==> src/rtl/multi_gate_occupancy.sv <==
// Multi-gate lot occupancy tracker: per-gate sensor sync/debounce, direction FSM,
// and a saturating occupancy counter with full/empty and sticky error flags.
module multi_gate_occupancy #(
  parameter int NUM_GATES = 2,
  parameter int DEBOUNCE  = 4,
  parameter int CAPACITY  = 15,
  parameter int CNT_W     = 4
) (
  input  logic                 clk,
  input  logic                 reset,
  input  logic [NUM_GATES-1:0] outer,
  input  logic [NUM_GATES-1:0] inner,
  output logic [NUM_GATES-1:0] enter,
  output logic [NUM_GATES-1:0] exit,
  output logic [CNT_W-1:0]     count,
  output logic                 full,
  output logic                 empty,
  output logic                 err
);

  // state | meaning
  // IDLE  | no vehicle in the gate
  // E1    | entering, outer beam blocked
  // E2    | entering, both beams blocked
  // E3    | entering, inner beam only
  // X1    | exiting, inner beam blocked
  // X2    | exiting, both beams blocked
  // X3    | exiting, outer beam only
  typedef enum logic [2:0] {IDLE, E1, E2, E3, X1, X2, X3} state_t;

  localparam int NS  = 2 * NUM_GATES;
  localparam int DBW = $clog2(DEBOUNCE + 1);
  localparam int SW  = CNT_W + 2;

  // sensor index s < NUM_GATES is outer[s], otherwise inner[s-NUM_GATES]
  logic [NS-1:0]        raw;
  logic [NS-1:0]        sync1_q, sync1_d, sync2_q, sync2_d, filt_q, filt_d;
  logic [DBW-1:0]       db_q [NS];
  logic [DBW-1:0]       db_d [NS];
  state_t               state_q [NUM_GATES];
  state_t               state_d [NUM_GATES];
  logic [NUM_GATES-1:0] enter_q, enter_d, exit_q, exit_d;
  logic [CNT_W-1:0]     count_q, count_d;
  logic                 err_q, err_d;
  logic signed [SW-1:0] ne, nx, next_s;
  logic [1:0]           oi;

  assign raw = {inner, outer};

  always_comb begin
    sync1_d = raw;
    sync2_d = sync1_q;
    filt_d  = filt_q;
    for (int s = 0; s < NS; s++) begin
      db_d[s] = '0;
      if (sync2_q[s] != filt_q[s]) begin
        if (db_q[s] == DBW'(DEBOUNCE)) filt_d[s] = sync2_q[s];
        else                           db_d[s]   = db_q[s] + 1'b1;
      end
    end
  end

  always_comb begin
    oi = '0;
    for (int g = 0; g < NUM_GATES; g++) begin
      state_d[g] = state_q[g];
      enter_d[g] = 1'b0;
      exit_d[g]  = 1'b0;
      oi = {filt_q[g], filt_q[NUM_GATES+g]};
      case (state_q[g])
        IDLE: if (oi == 2'b10) state_d[g] = E1;
              else if (oi == 2'b01) state_d[g] = X1;
        E1:   if (oi == 2'b11) state_d[g] = E2;
              else if (oi != 2'b10) state_d[g] = IDLE;
        E2:   case (oi)
                2'b01:   state_d[g] = E3;
                2'b10:   state_d[g] = E1;
                2'b00:   state_d[g] = IDLE;
                default: state_d[g] = E2;
              endcase
        E3:   case (oi)
                2'b00:   begin state_d[g] = IDLE; enter_d[g] = 1'b1; end
                2'b11:   state_d[g] = E2;
                2'b10:   state_d[g] = IDLE;
                default: state_d[g] = E3;
              endcase
        X1:   if (oi == 2'b11) state_d[g] = X2;
              else if (oi != 2'b01) state_d[g] = IDLE;
        X2:   case (oi)
                2'b10:   state_d[g] = X3;
                2'b01:   state_d[g] = X1;
                2'b00:   state_d[g] = IDLE;
                default: state_d[g] = X2;
              endcase
        X3:   case (oi)
                2'b00:   begin state_d[g] = IDLE; exit_d[g] = 1'b1; end
                2'b11:   state_d[g] = X2;
                2'b01:   state_d[g] = IDLE;
                default: state_d[g] = X3;
              endcase
        default: state_d[g] = IDLE;
      endcase
    end
  end

  // counter acts on the registered pulses, so it lags them by one cycle
  always_comb begin
    ne = '0;
    nx = '0;
    for (int g = 0; g < NUM_GATES; g++) begin
      ne = ne + SW'(enter_q[g]);
      nx = nx + SW'(exit_q[g]);
    end
    next_s  = $signed({2'b00, count_q}) + ne - nx;
    count_d = next_s[CNT_W-1:0];
    err_d   = err_q;
    if (next_s > $signed(SW'(CAPACITY))) begin
      count_d = CNT_W'(CAPACITY);
      err_d   = 1'b1;
    end else if (next_s < 0) begin
      count_d = '0;
      err_d   = 1'b1;
    end
  end

  always_ff @(posedge clk) begin
    if (!reset) begin
      sync1_q <= '0;
      sync2_q <= '0;
      filt_q  <= '0;
      for (int s = 0; s < NS; s++) db_q[s] <= '0;
      for (int g = 0; g < NUM_GATES; g++) state_q[g] <= IDLE;
      enter_q <= '0;
      exit_q  <= '0;
      count_q <= '0;
      err_q   <= 1'b0;
    end else begin
      sync1_q <= sync1_d;
      sync2_q <= sync2_d;
      filt_q  <= filt_d;
      for (int s = 0; s < NS; s++) db_q[s] <= db_d[s];
      for (int g = 0; g < NUM_GATES; g++) state_q[g] <= state_d[g];
      enter_q <= enter_d;
      exit_q  <= exit_d;
      count_q <= count_d;
      err_q   <= err_d;
    end
  end

  assign enter = enter_q;
  assign exit  = exit_q;
  assign count = count_q;
  assign full  = (count_q == CNT_W'(CAPACITY));
  assign empty = (count_q == '0);
  assign err   = err_q;

endmodule

==> config.mk <==
export PLATFORM = asap7
export DESIGN_NAME = multi_gate_occupancy
export DESIGN_NICKNAME = d
export VERILOG_FILES = /design/src/rtl/multi_gate_occupancy.sv
export SDC_FILE = /design/constraint.sdc
export NUM_CORES = 1
export LEC_CHECK = 0
export ABC_AREA = 1
export BUFFER_PORTS_ARGS = -buffer_cell BUFx2_ASAP7_75t_R
export CAP_MARGIN = 25
export CORE_MARGIN = 1.5
export CORE_UTILIZATION = 25
export CORNER = WC
export DETAILED_ROUTE_END_ITERATION = 6
export GPL_ROUTABILITY_DRIVEN = 0
export SYNTH_ARGS = -nofsm -noshare
export SYNTH_HDL_FRONTEND = slang
export SYNTH_SLANG_ARGS = --single-unit
==> constraint.sdc <==
# times in ps, capacitances in fF
create_clock -name clk -period 570 [get_ports clk]
set_clock_uncertainty 15 [all_clocks]
set_input_delay 28.5 -clock clk [delete_from_list [all_inputs] [get_ports clk]]
set_output_delay 28.5 -clock clk [all_outputs]
set_load 2 [all_outputs]
Yosys cells after proc, flatten, opt, wreduce, memory -nomap -nowiden --
Memories as Yosys holds them, arrays and structs flattened. Cells that the tools add are included.
Cells by class: add/sub/neg operators 8, $lt $le $gt $ge 2, equality and inequality tests 31, mux-type cells 44, bitwise gates (word level) 6, reduce and logical (&&, ||, !) cells 18
Operators by type and width (number):
- $mux W3 | 26
- $pmux W3 S7 | 2
- $eq A3 B3 Y1 const B | 10
- $pmux W3 S3 | 2
- $reduce_and A2 Y1 | 8
- $add A3 B1 Y3 const B | 4
- $eq A3 B2 Y1 const B | 4
- $pmux W2 S3 | 2
- $pmux W3 S2 | 2
- $eq A2 B2 Y1 const B | 4
- $mux W4 | 2
- $pmux W2 S2 | 2
- $reduce_or A2 Y1 | 4
- $eq A3 B1 Y1 const B | 2
- $gt A6 B5 Y1 const B | 1
- $logic_not A3 Y1 | 2
- $lt A6 B1 Y1 const B | 1
- $mux W1 | 6
- $or A1 B1 Y1 | 6
- $sub A5 B2 Y6 | 1
- $add A4 B2 Y5 | 1
- $add A1 B1 Y2 | 2
- $eq A2 B1 Y1 const B | 2
- $eq A4 B4 Y1 const B | 1
- 6 further kinds | 12
Storage, ports and cells: register bits after elaboration 21, bits in writable memories 18, output and inout port bits 11, logic and storage cells 123, memories 2
Memory list:
- db_q | depth 4, bits a word 3, read ports 4, clocked after memory_dff 0, write ports 4, RTL line 38 | logic [DBW-1:0] db_q [NS];
- state_q | depth 2, bits a word 3, read ports 2, clocked after memory_dff 0, write ports 2, RTL line 40 | state_t state_q [NUM_GATES];

Depth between registers and ports, before layout --
Gate-level depths: netlist of run 1.
depth in word-level cells 6, gate-level depth with buffers 8, mapped depth without buffers 7

Worst setup path before layout of run 1 --
OpenSTA, ideal clock, no wires.
path type reg-to-reg, start register enter_q[1] (netlist: enter[1]), end register count_q[1] (netlist: count[1]), setup time 29.9 ps, data arrival time 415.3 ps, path slack 109.8 ps, stages on the path, launching flop included 8, path buffers 0, period minus slack after synthesis 460.2 ps, path through DFFHQNx1 -> INVx1 -> FAx1 -> INVx1 -> FAx1 -> OR4x1 -> OR2x2 -> OAI22x1
On the way: word-level cells in the longest chain between the ends 6, elaborated cells on any way between the ends 7
Ends and longest elaborated chain:
- start, declared | RTL line 42 | logic [NUM_GATES-1:0] enter_q, enter_d, exit_q, exit_d;
- start signal, assigned | RTL line 143 | enter_q <= enter_d;
- $add A1 B1 Y2 (*) | RTL line 111 | ne = ne + SW'(enter_q[g]);
- $add A4 B2 Y5 (*) | RTL line 114 | next_s = $signed({2'b00, count_q}) + ne - nx;
- $sub A5 B2 Y6 (*) | RTL line 114
- $lt A6 B1 Y1 | RTL line 120 | end else if (next_s < 0) begin
- $mux W4 | RTL line 120
- $mux W4 (*) | RTL line 117 | if (next_s > $signed(SW'(CAPACITY))) begin
- end signal, assigned | RTL line 145 | count_q <= count_d;
- end, declared | RTL line 43 | logic [CNT_W-1:0] count_q, count_d;
Mark *: on every way between the ends. The rest lies on a longest branch, timed or not. A chain may end at the register's enable or synchronous reset.

Worst setup path in the final report of run 1 --
start register exit_q[0] (netlist: exit[0]), end register count_q[2] (netlist: count[2])
On the way: word-level cells in the longest chain between the ends 5, elaborated cells on any way between the ends 6
Ends and longest elaborated chain:
- start, declared | RTL line 42
- start signal, assigned | RTL line 144 | exit_q <= exit_d;
- $add A1 B1 Y2 (*) | RTL line 112 | nx = nx + SW'(exit_q[g]);
- $sub A5 B2 Y6 (*) | RTL line 114
- $lt A6 B1 Y1 | RTL line 120
- $mux W4 | RTL line 120
- $mux W4 (*) | RTL line 117
Marks and branches as above.

==> out/results.txt, run 1 <==
status -> complete, no violations
RSZ-0062 raised after global routing -> no
P&R area growth vs syn -> 11.1%
first-pass GRT wire length -> 731 um
Synth Instances -> 239
Final Net Count -> 268
Distinct cells, synth -> 34
RR Startpoint -> exit[0]
CP Buf/Inv Count -> 1
H-tree depth -> 2
CP Class -> register to register
HP Start -> reset
cells on worst reg2reg path -> 6
area post-placement -> 33.0 sq um
Skew-Pair Late Insertion Delay -> 81 ps
Die ar. -> 201 sq um
Yosys reg bits -> 39
Avg WL per Cell -> 1.28 um
largest net degree at the start of global routing -> 18
clock power share -> 36.0%
fin. max-slew vios -> 0
min Tclk post-route -> 476 ps
Detailed Route WL -> 436 um
CP cell instances -> FAx1 > INVx1 > FAx1 > OR4x1 > OR2x2 > OAI22x1
CTS Root Cell -> BUFx4
FF-to-FF setup slack -> 94 ps
max_slew headroom -> 50.2%
hpwl dp -> 330 um
Leakage -> 460 nW
number of clock sinks -> 39
Ant. Diodes -> 0
Overflow after GRT -> 0
Max FO, Critical Path -> 5
Pint -> 0.0000830 W
FP Rows -> 40
Die H -> 14.2 um
slowest CP cell -> FAx1
Cell Pwr Density -> 3120 mW/mm^2
Layout fillers -> 521
most frequent CP cell -> FAx1
final hold slack -> 16.2 ps
final hold violations -> 0
design area -> 34.8 sq um
routed length on M3 -> 209 um
Clk pin slew, worst setup/hold paths -> 35 ps
P_sw -> 0.0000251 W
most common cell after layout, fill and taps aside -> DFFHQNx1
most frequent cells in the layout -> DFFHQNx1 (39), BUFx2 (29), INVx1 (27)
buffer depth of the longest clock path -> 2
Pre-antenna DRT Iters -> 3
maxcap violations -> 0
Initial DRC Count -> 49
Num CTS Buffers -> 5
worst slew pin tran -> 159 ps
PnR worst setup slack -> 93.7 ps
share of cells above drive strength 1 -> 34.5%
sequential power share -> 59.6%
peak supply drop -> 0.00129 V
Avg Inst Size Synth -> 0.131 sq um
# port buffers -> 16
sequential fraction of the synthesis area -> 36.3%
Ys Warns -> 1
clock tree from TritonCTS -> done
WL M4 -> 31 um
Min-Delay Path Depth -> 3
Top FF cell, synth -> DFFHQNx1
Post-Synthesis Cell Area -> 31.3 sq um
Sw Share -> 23.1%
Via density -> 5.33
# DRC -> 0
Final period util -> 83.6%
delay-heaviest family, CP -> adder cells
post-synth net total -> 247
critical path data arrival time -> 519 ps
worst path required time -> 613 ps
wire length on M2 -> 192 um
number of routed nets with antenna violations -> 0
Starting Density -> 26.0%
Post-Route Setup TNS -> 0 ps
Hold Path End -> exit[0]
Post-synth ARST share -> 0%
Die W -> 14.2 um
worst slack at placement -> 96.6 ps
GR Util All Layers -> 2.79%
Logic pwr share -> 4.4%
Hold Path Class -> input pin to register
vias in the first global route -> 1,676
Max Freq -> 2100 MHz
worst stage delay on the critical path -> 104 ps
Via Count -> 1,816
final setup violation count -> 0
Worst Setup Start Kind -> register
Worst Setup End Kind -> register
io pins -> 17
CORE AREA -> 120 sq um
RR Endpoint -> count[2]
==> through the flow <==
step           std cells  power (W)  util (%)
3_3_place_gp         320  0.0000709      27.5
3_5_place_dp         320  0.0000709      27.5
5_1_grt              341   0.000111      28.9
6_report             341   0.000108      28.9
4_1_cts              341   0.000109      28.9
2_1_floorplan        239  0.0000702         -
==> worst reg2reg max path: cells and delay by family (launching register included) <==
| family | cells | stage delay, ps |
|---|---|---|
| adder cells (fa/ha/maj) | 2 | 160 |
| AND/OR/NAND/NOR | 2 | 130 |
| flip-flops | 1 | 98 |
| buffers and inverters | 1 | 28 |
| AO/OA/AOI/OAI | 1 | 23 |
==> Yosys cell counts, types with 2 or more instances <==
library cell	instances	area [sq um]
DFFHQNx1	39	11.4
INVx1	27	1.18
NOR2x1	25	2.19
NAND2x1	18	1.57
AND2x2	15	1.31
AOI21x1	13	1.52
AND3x1	12	1.05
XOR2x2	8	1.28
AO21x1	7	0.612
BUFx2	7	0.510
NAND3x1	7	1.12
INVx2	6	0.350
OA211x2	6	0.700
NOR3x1	5	0.802
BUFx6f	4	0.583
OA21x2	4	0.408
OAI22x1	4	0.583
XNOR2x2	4	0.642
OAI21x1	3	0.350
OR2x2	3	0.262
OR3x1	3	0.262
AND4x1	2	0.204
BUFx12f	2	0.525
BUFx3	2	0.175
FAx1	2	0.408
INVx3	2	0.146
NAND2x2	2	0.292
==> kinds of logic (layout without fill, tap and decap cells) <==
group                    after synthesis  in the layout  share of synthesized area [%]
adder cells (fa/ha/maj)                2              2                           1.30
flip-flops                            39             39                           36.3
AND/OR/NAND/NOR                       96             96                           30.5
AO/OA/AOI/OAI                         38             38                           13.8
buffers and inverters                 51             73                           11.4
XOR/XNOR                              13             13                           6.71
==> power groups by stage <==
| stage | registers, W | clock network, W | logic [W] |
|---|---|---|---|
| floorplan | 0.0000673 | 0 | 0.00000292 |
| global placement | 0.0000673 | 0 | 0.00000359 |
| detailed placement | 0.0000673 | 0 | 0.00000361 |
| CTS | 0.0000647 | 0.0000399 | 0.00000476 |
| global route | 0.0000647 | 0.0000417 | 0.00000501 |
| finish | 0.0000647 | 0.0000391 | 0.00000473 |
==> timing repair <==
action / 4_1_cts / 5_1_grt
hold buffers: 13 / 0
gates resized for setup: 0 / 0
endpoints found under the hold margin: 8 / 0
setup buffers: 0 / 0
==> layer usage <==
layer  share of wire [%]  GRT usage (%)
M2                    44           6.47
M3                    48           5.30
M4                   7.1           1.28
M5                  0.69          0.557
M6                     0              0
M7                     0              0
==> worst max path at each step <==
stage | start | to | slack [ps] | cells after the start
2_1_floorplan | enter[1] | count[1] | 110 | 7
3_3_place_gp | exit[0] | count[2] | 105 | 6
3_5_place_dp | exit[0] | count[2] | 97 | 6
4_1_cts | exit[0] | count[2] | 91 | 6
5_1_grt | exit[0] | count[2] | 70 | 6
6_report | exit[0] | count[2] | 94 | 6
==> cell type report <==
type | instances | area [sq um] | share of cell area (%)
Multi-Input combinational cell | 149 | 16.4 | 47.1
Sequential cell | 39 | 11.4 | 32.7
Tap cell | 80 | 2.33 | 6.71
Timing Repair Buffer | 29 | 2.11 | 6.08
Inverter | 36 | 1.76 | 5.08
Clock buffer | 6 | 0.627 | 1.80
Clock inverter | 2 | 0.190 | 0.545
==> sequential cells by signal, summed over array words and instances (netlist names) <==
name	flops
count	4
db_q	12
enter	2
err	1
exit	2
filt_q	4
state_q	6
sync1_q	4
sync2_q	4
Power figures use the tool's default switching activity.
==> inputs of run 2 (changes only) <==
- clock period: 570 -> 420 ps (I/O delays scaled with it)
==> run 2 against run 1 <==
The flow now finishes with violations (negative setup slack). Combinational power grew 42%. Flip-flop and latch count is the same. Final cell count grew 4.1%. Wire length grew 1.1%. Critical path depth is the same. Worst setup slack lost 120 ps. Sequential power grew 36%. Clock-buffer cell count shrank 1. Via count grew 2.5%. Critical path type unchanged. Largest power group unchanged.
==> out/results.txt, run 2 (same netlist as run 1, synthesis figures left out) <==
status -> complete, but fails checks
failing checks -> negative setup slack
CORE AREA -> 120 sq um (unchanged)
Ant. Diodes -> 0 (unchanged)
Die ar. -> 201 sq um (unchanged)
Total Power -> 0.000148 W (+36%)
Sw Share -> 24.6% (+1.5 points)
design area -> 35.8 sq um (+2.9%)
maxcap violations -> 0 (unchanged)
footprint of the multi-input gates -> 16.4 sq um (unchanged)
Die W -> 14.2 um (unchanged)
# port buffers -> 16 (unchanged)
Logic pwr share -> 4.5% (about the same)
Die H -> 14.2 um (unchanged)
register with the highest flop count -> db_q
Min-Delay Path Depth -> 5 (+2)
largest net degree at the start of global routing -> 15 (-3)
clock tree from TritonCTS -> done
Final Net Count -> 282 (+5.2%)
Pint -> 0.000111 W (+33%)
Avg WL per Cell -> 1.24 um (-2.8%)
vias in the first global route -> 1,883 (+12%)
first-pass GRT wire length -> 786 um (+7.5%)
Clk pin slew, worst setup/hold paths -> 41 ps (+6 ps)
Final Util -> 29.8% (+0.85 points)
P_sw -> 0.0000364 W (+45%)
max reg flops -> 12 (unchanged)
Worst Setup Start Kind -> register
P&R area growth vs syn -> 14.4%
number of routed nets with antenna violations -> 0 (unchanged)
area post-placement -> 33.7 sq um (+2.3%)
Cell Pwr Density -> 4120 mW/mm^2 (+32%)
Starting Density -> 26.0% (unchanged)
most common cell after layout, fill and taps aside -> BUFx2
worst slew pin tran -> 147 ps (-12.0 ps)
peak supply drop -> 0.00149 V (+15%)
most frequent cells in the layout -> BUFx2 (43), DFFHQNx1 (39), INVx1 (26)
H-tree depth -> 2 (unchanged)
Max Freq -> 2260 MHz (+7.7%)
sequential power share -> 59.4% (-0.2 points)
Initial DRC Count -> 58 (+18%)
RSZ-0062 raised after global routing -> yes
Pre-antenna DRT Iters -> 2 (-1)
min Tclk post-route -> 442 ps (-33.9 ps)
max_slew headroom -> 53.9% (+3.7 points)
fin. max-slew vios -> 0 (unchanged)
Via density -> 5.25 (-1.5%)
Skew-Pair Late Insertion Delay -> 83 ps (+2 ps)
cell total after placement -> 330 (+3.1%)
Final period util -> 105% (+22 points)
number of clock sinks -> 39 (unchanged)
hpwl dp -> 340 um (+3.1%)
clock power share -> 36.0% (about the same)
Leakage -> 483 nW (+5.1%)
buffer depth of the longest clock path -> 2 (unchanged)
Hold Path Class -> input pin to register
PnR worst setup slack -> -22.4 ps (-116 ps)
register area -> 11.4 sq um (unchanged)
fin cells -> 355 (+4.1%)
# DRC -> 0 (unchanged)
final hold slack -> 24.8 ps (+8.66 ps)
share of cells above drive strength 1 -> 38.2% (+3.7 points)
Detailed Route WL -> 441 um (+1.1%)
Max FO, Critical Path -> 4 (-1)
io pins -> 17 (unchanged)
final hold violations -> 0 (unchanged)
Overflow after GRT -> 0 (unchanged)
Layout fillers -> 518 (-0.58%)
final setup violation count -> 5 (+5)
critical path data arrival time -> 487 ps (-32 ps)
Worst Setup End Kind -> register
Largest regs -> db_q (12), state_q (6)
CP Class -> register to register
CTS Root Cell -> BUFx4
Via Count -> 1,862 (+2.5%)
FF-to-FF setup slack -> -22 ps (-116 ps)
GR Util All Layers -> 2.97% (+0.18 points)
Num CTS Buffers -> 5 (unchanged)
cells on worst reg2reg path -> 6 (unchanged)
FP Rows -> 40 (unchanged)
worst path required time -> 465 ps (-148 ps)
==> run 2: changes by cell type in the layout (fill, tap and decap cells not counted) <==
| cell | previous run | this run |
|---|---|---|
| INVx2 | 6 | 7 |
| INVx1 | 27 | 26 |
| BUFx4f | 1 | 0 |
| BUFx2 | 29 | 43 |
| INVx5 | 0 | 1 |
==> run 2: what timing repair did <==
| action | 4_1_cts | 5_1_grt |
|---|---|---|
| endpoints found under the hold margin | 9 | 1 |
| hold buffers | 14 | 1 |
| resized for setup | 0 | 0 |
| pin swaps | 2 | 1 |
| setup buffers | 1 | 1 |
| endpoints found under the setup margin | 5 | 5 |
==> run 2: power groups by stage <==
stage	combinational, W	sequential (W)	clock, W
finish	0.00000670	0.0000877	0.0000531
detailed placement	0.00000498	0.0000913	0
global route	0.00000715	0.0000877	0.0000570
floorplan	0.00000385	0.0000913	0
CTS	0.00000665	0.0000877	0.0000542
global placement	0.00000494	0.0000913	0
==> run 2: cell type report <==
class / instances / share of cell area, %
Multi-Input combinational cell: 149 / 45.7
Clock buffer: 5 / 1.43
Sequential cell: 39 / 31.8
Timing Repair Buffer: 43 / 8.76
Clock inverter: 3 / 0.815
Inverter: 36 / 4.97
Tap cell: 80 / 6.52
==> run 2: final timing paths <==
kind                                    to  startpoint
worst max-delay path              count[2]     exit[1]
worst min register to register  sync2_q[2]  sync1_q[2]
worst max register to register    count[2]     exit[1]
worst min-delay path            sync1_q[3]    inner[1]
==> run 2: through the flow <==
stage          worst slack (ps)  setup TNS [ps]
6_report                  -22.4           -79.9
5_1_grt                   -43.3            -183
4_1_cts                   -23.6           -86.5
3_5_place_dp              -27.3            -114
3_3_place_gp              -15.4           -61.5
2_1_floorplan             -34.0            -136
==> run 2: layer usage <==
layer	vias up	GRT usage (%)	wire length, um
M7	-	0	0
M6	0	0	0
M5	0	0.557	5
M4	8	1.22	31
M3	58	5.49	196
M2	980	7.26	208
M1	816	-	-
==> run 2: worst max-delay path, cell delays in order (launching register included) <==
cell,delay [ps]
DFFHQNx1,98
FAx1,104
INVx1,27
FAx1,37
OR4x1,68
OR2x2,50
OAI22x1,21
==> inputs of run 3 (changes only) <==
- BUFFER_PORTS_ARGS: -buffer_cell BUFx2_ASAP7_75t_R -> unset
- DONT_BUFFER_PORTS: unset -> 1
==> run 3 against run 2 <==
The flow still finishes with violations (negative setup slack). Clock power is 33% higher. First-iteration DRC count is 24% lower. Die area stayed put. Sequential power hardly changed. Hold slack worse by 18 ps. Largest power group unchanged.
==> out/results.txt, run 3 (same netlist as run 1, synthesis figures left out) <==
Cell Pwr Density -> 4560 mW/mm^2 (+11%)
fin. max-slew vios -> 0 (unchanged)
# DRC -> 0 (unchanged)
max_slew headroom -> 53.1% (-0.81 points)
fin cells -> 357 (+0.56%)
H-tree depth -> 2 (unchanged)
final hold violations -> 0 (unchanged)
FP Rows -> 40 (unchanged)
max reg flops -> 12 (unchanged)
design area -> 36.3 sq um (+1.5%)
buffer depth of the longest clock path -> 2 (unchanged)
Final period util -> 109% (+3.5 points)
Max FO, Critical Path -> 4 (unchanged)
Die H -> 14.2 um (unchanged)
Via Count -> 1,910 (+2.6%)
Detailed Route WL -> 478 um (+8.4%)
final hold slack -> 7.22 ps (-17.6 ps)
Initial DRC Count -> 44 (-24%)
# port buffers -> 0 (-16)
Largest regs -> db_q (12), state_q (6)
io pins -> 17 (unchanged)
status -> complete, but fails checks
cell total after placement -> 313 (-5.2%)
Ant. Diodes -> 0 (unchanged)
RR Startpoint -> enter[1]
Critical Path Start -> enter[1]
Worst Setup End Kind -> register
HP Start -> reset
Clk pin slew, worst setup/hold paths -> 38 ps (-3 ps)
Hold Path Class -> input pin to register
PnR worst setup slack -> -37.1 ps (-14.7 ps)
Skew-Pair Late Insertion Delay -> 83 ps (about the same)
Total Power -> 0.000165 W (+12%)
number of routed nets with antenna violations -> 0 (unchanged)
CORE AREA -> 120 sq um (unchanged)
register with the highest flop count -> db_q
Pre-antenna DRT Iters -> 2 (unchanged)
area post-placement -> 32.5 sq um (-3.6%)
P&R area growth vs syn -> 16.0%
hpwl dp -> 337 um (-1.0%)
share of cells above drive strength 1 -> 38.6% (+0.45 points)
first-pass GRT wire length -> 824 um (+4.8%)
Overflow after GRT -> 0 (unchanged)
most common cell after layout, fill and taps aside -> BUFx2
final setup violation count -> 5 (unchanged)
CP Class -> register to register
Avg WL per Cell -> 1.34 um (+7.8%)
Via density -> 5.35 (+2.0%)
largest net degree at the start of global routing -> 14 (-1)
worst path required time -> 462 ps (-2 ps)
maxcap violations -> 0 (unchanged)
worst slew pin tran -> 150 ps (+2.60 ps)
vias in the first global route -> 1,878 (-0.27%)
Num CTS Buffers -> 5 (unchanged)
Worst Setup Start Kind -> register
number of clock sinks -> 39 (unchanged)
Layout fillers -> 532 (+2.7%)
Final Util -> 30.2% (+0.44 points)
Max Freq -> 2190 MHz (-3.2%)
Starting Density -> 26.0% (unchanged)
GR Util All Layers -> 3.19% (+0.22 points)
critical path data arrival time -> 499 ps (+12 ps)
CTS Root Cell -> BUFx4
Die W -> 14.2 um (unchanged)
Leakage -> 496 nW (+2.6%)
peak supply drop -> 0.00210 V (+41%)
clock tree from TritonCTS -> done
failing checks -> negative setup slack
Die ar. -> 201 sq um (unchanged)
RSZ-0062 raised after global routing -> yes
most frequent cells in the layout -> BUFx2 (44), DFFHQNx1 (39), INVx1 (26)
Final Net Count -> 284 (+0.71%)
min Tclk post-route -> 457 ps (+14.7 ps)
-- run 3: cell count changes in the layout (fill, tap and decap cells not counted), sizes merged --
cell / change
BUF: +4
INV: -2
-- run 3: power breakdown --
group / internal [W] / switching [W] / leakage [nW]
combinational: 0.00000369 / 0.00000301 / 374
clock: 0.0000401 / 0.0000305 / 21.8
sequential: 0.0000870 / 0.000000732 / 100
-- run 3: layer usage --
layer	wire, um	global-route usage, %
M7	0	0
M4	48	1.89
M6	0	0
M3	220	5.94
M5	6	0.743
M2	203	7.06
-- run 3: what timing repair did --
action | in CTS | in global routing
endpoints found under the hold margin | 30 | 1
endpoints found under the setup margin | 5 | 5
gates resized for setup | 0 | 0
hold buffers | 33 | 1
pin swaps | 3 | 0
setup buffers | 1 | 1
-- run 3: cell type report --
cell class                      count  area [sq um]  share of cell area [%]
Sequential cell                    39          11.4                    31.3
Clock inverter                      1         0.102                   0.281
Clock buffer                        7          1.06                    2.93
Timing Repair Buffer               45          3.30                    9.08
Inverter                           36          1.78                    4.90
Tap cell                           80          2.33                    6.43
Multi-Input combinational cell    149          16.4                    45.1
-- run 3: worst paths after layout --
| path | to | slack (ps) | cells after the start |
|---|---|---|---|
| setup / recovery | count[1] | -37 | 7 |
| hold / removal | filt_q[3] | 7 | 5 |
| setup reg to reg | count[1] | -37 | 7 |
| hold reg to reg | sync2_q[2] | 57 | 1 |
-- run 3: per-stage QoR --
step / worst slack [ps] / TNS [ps]
CTS: -32.0 / -130
global route: -56.6 / -257
detailed placement: -29.2 / -122
global placement: -24.8 / -100
floorplan: -34.0 / -136
finish: -37.1 / -158
-- run 3: critical path: stages (launching register included) --
cell and delay (ps):
DFFHQNx1 85, INVx2 20, FAx1 96, INVx1 27, FAx1 44, OR4x1 72, OR2x2 51, OAI22x1 21
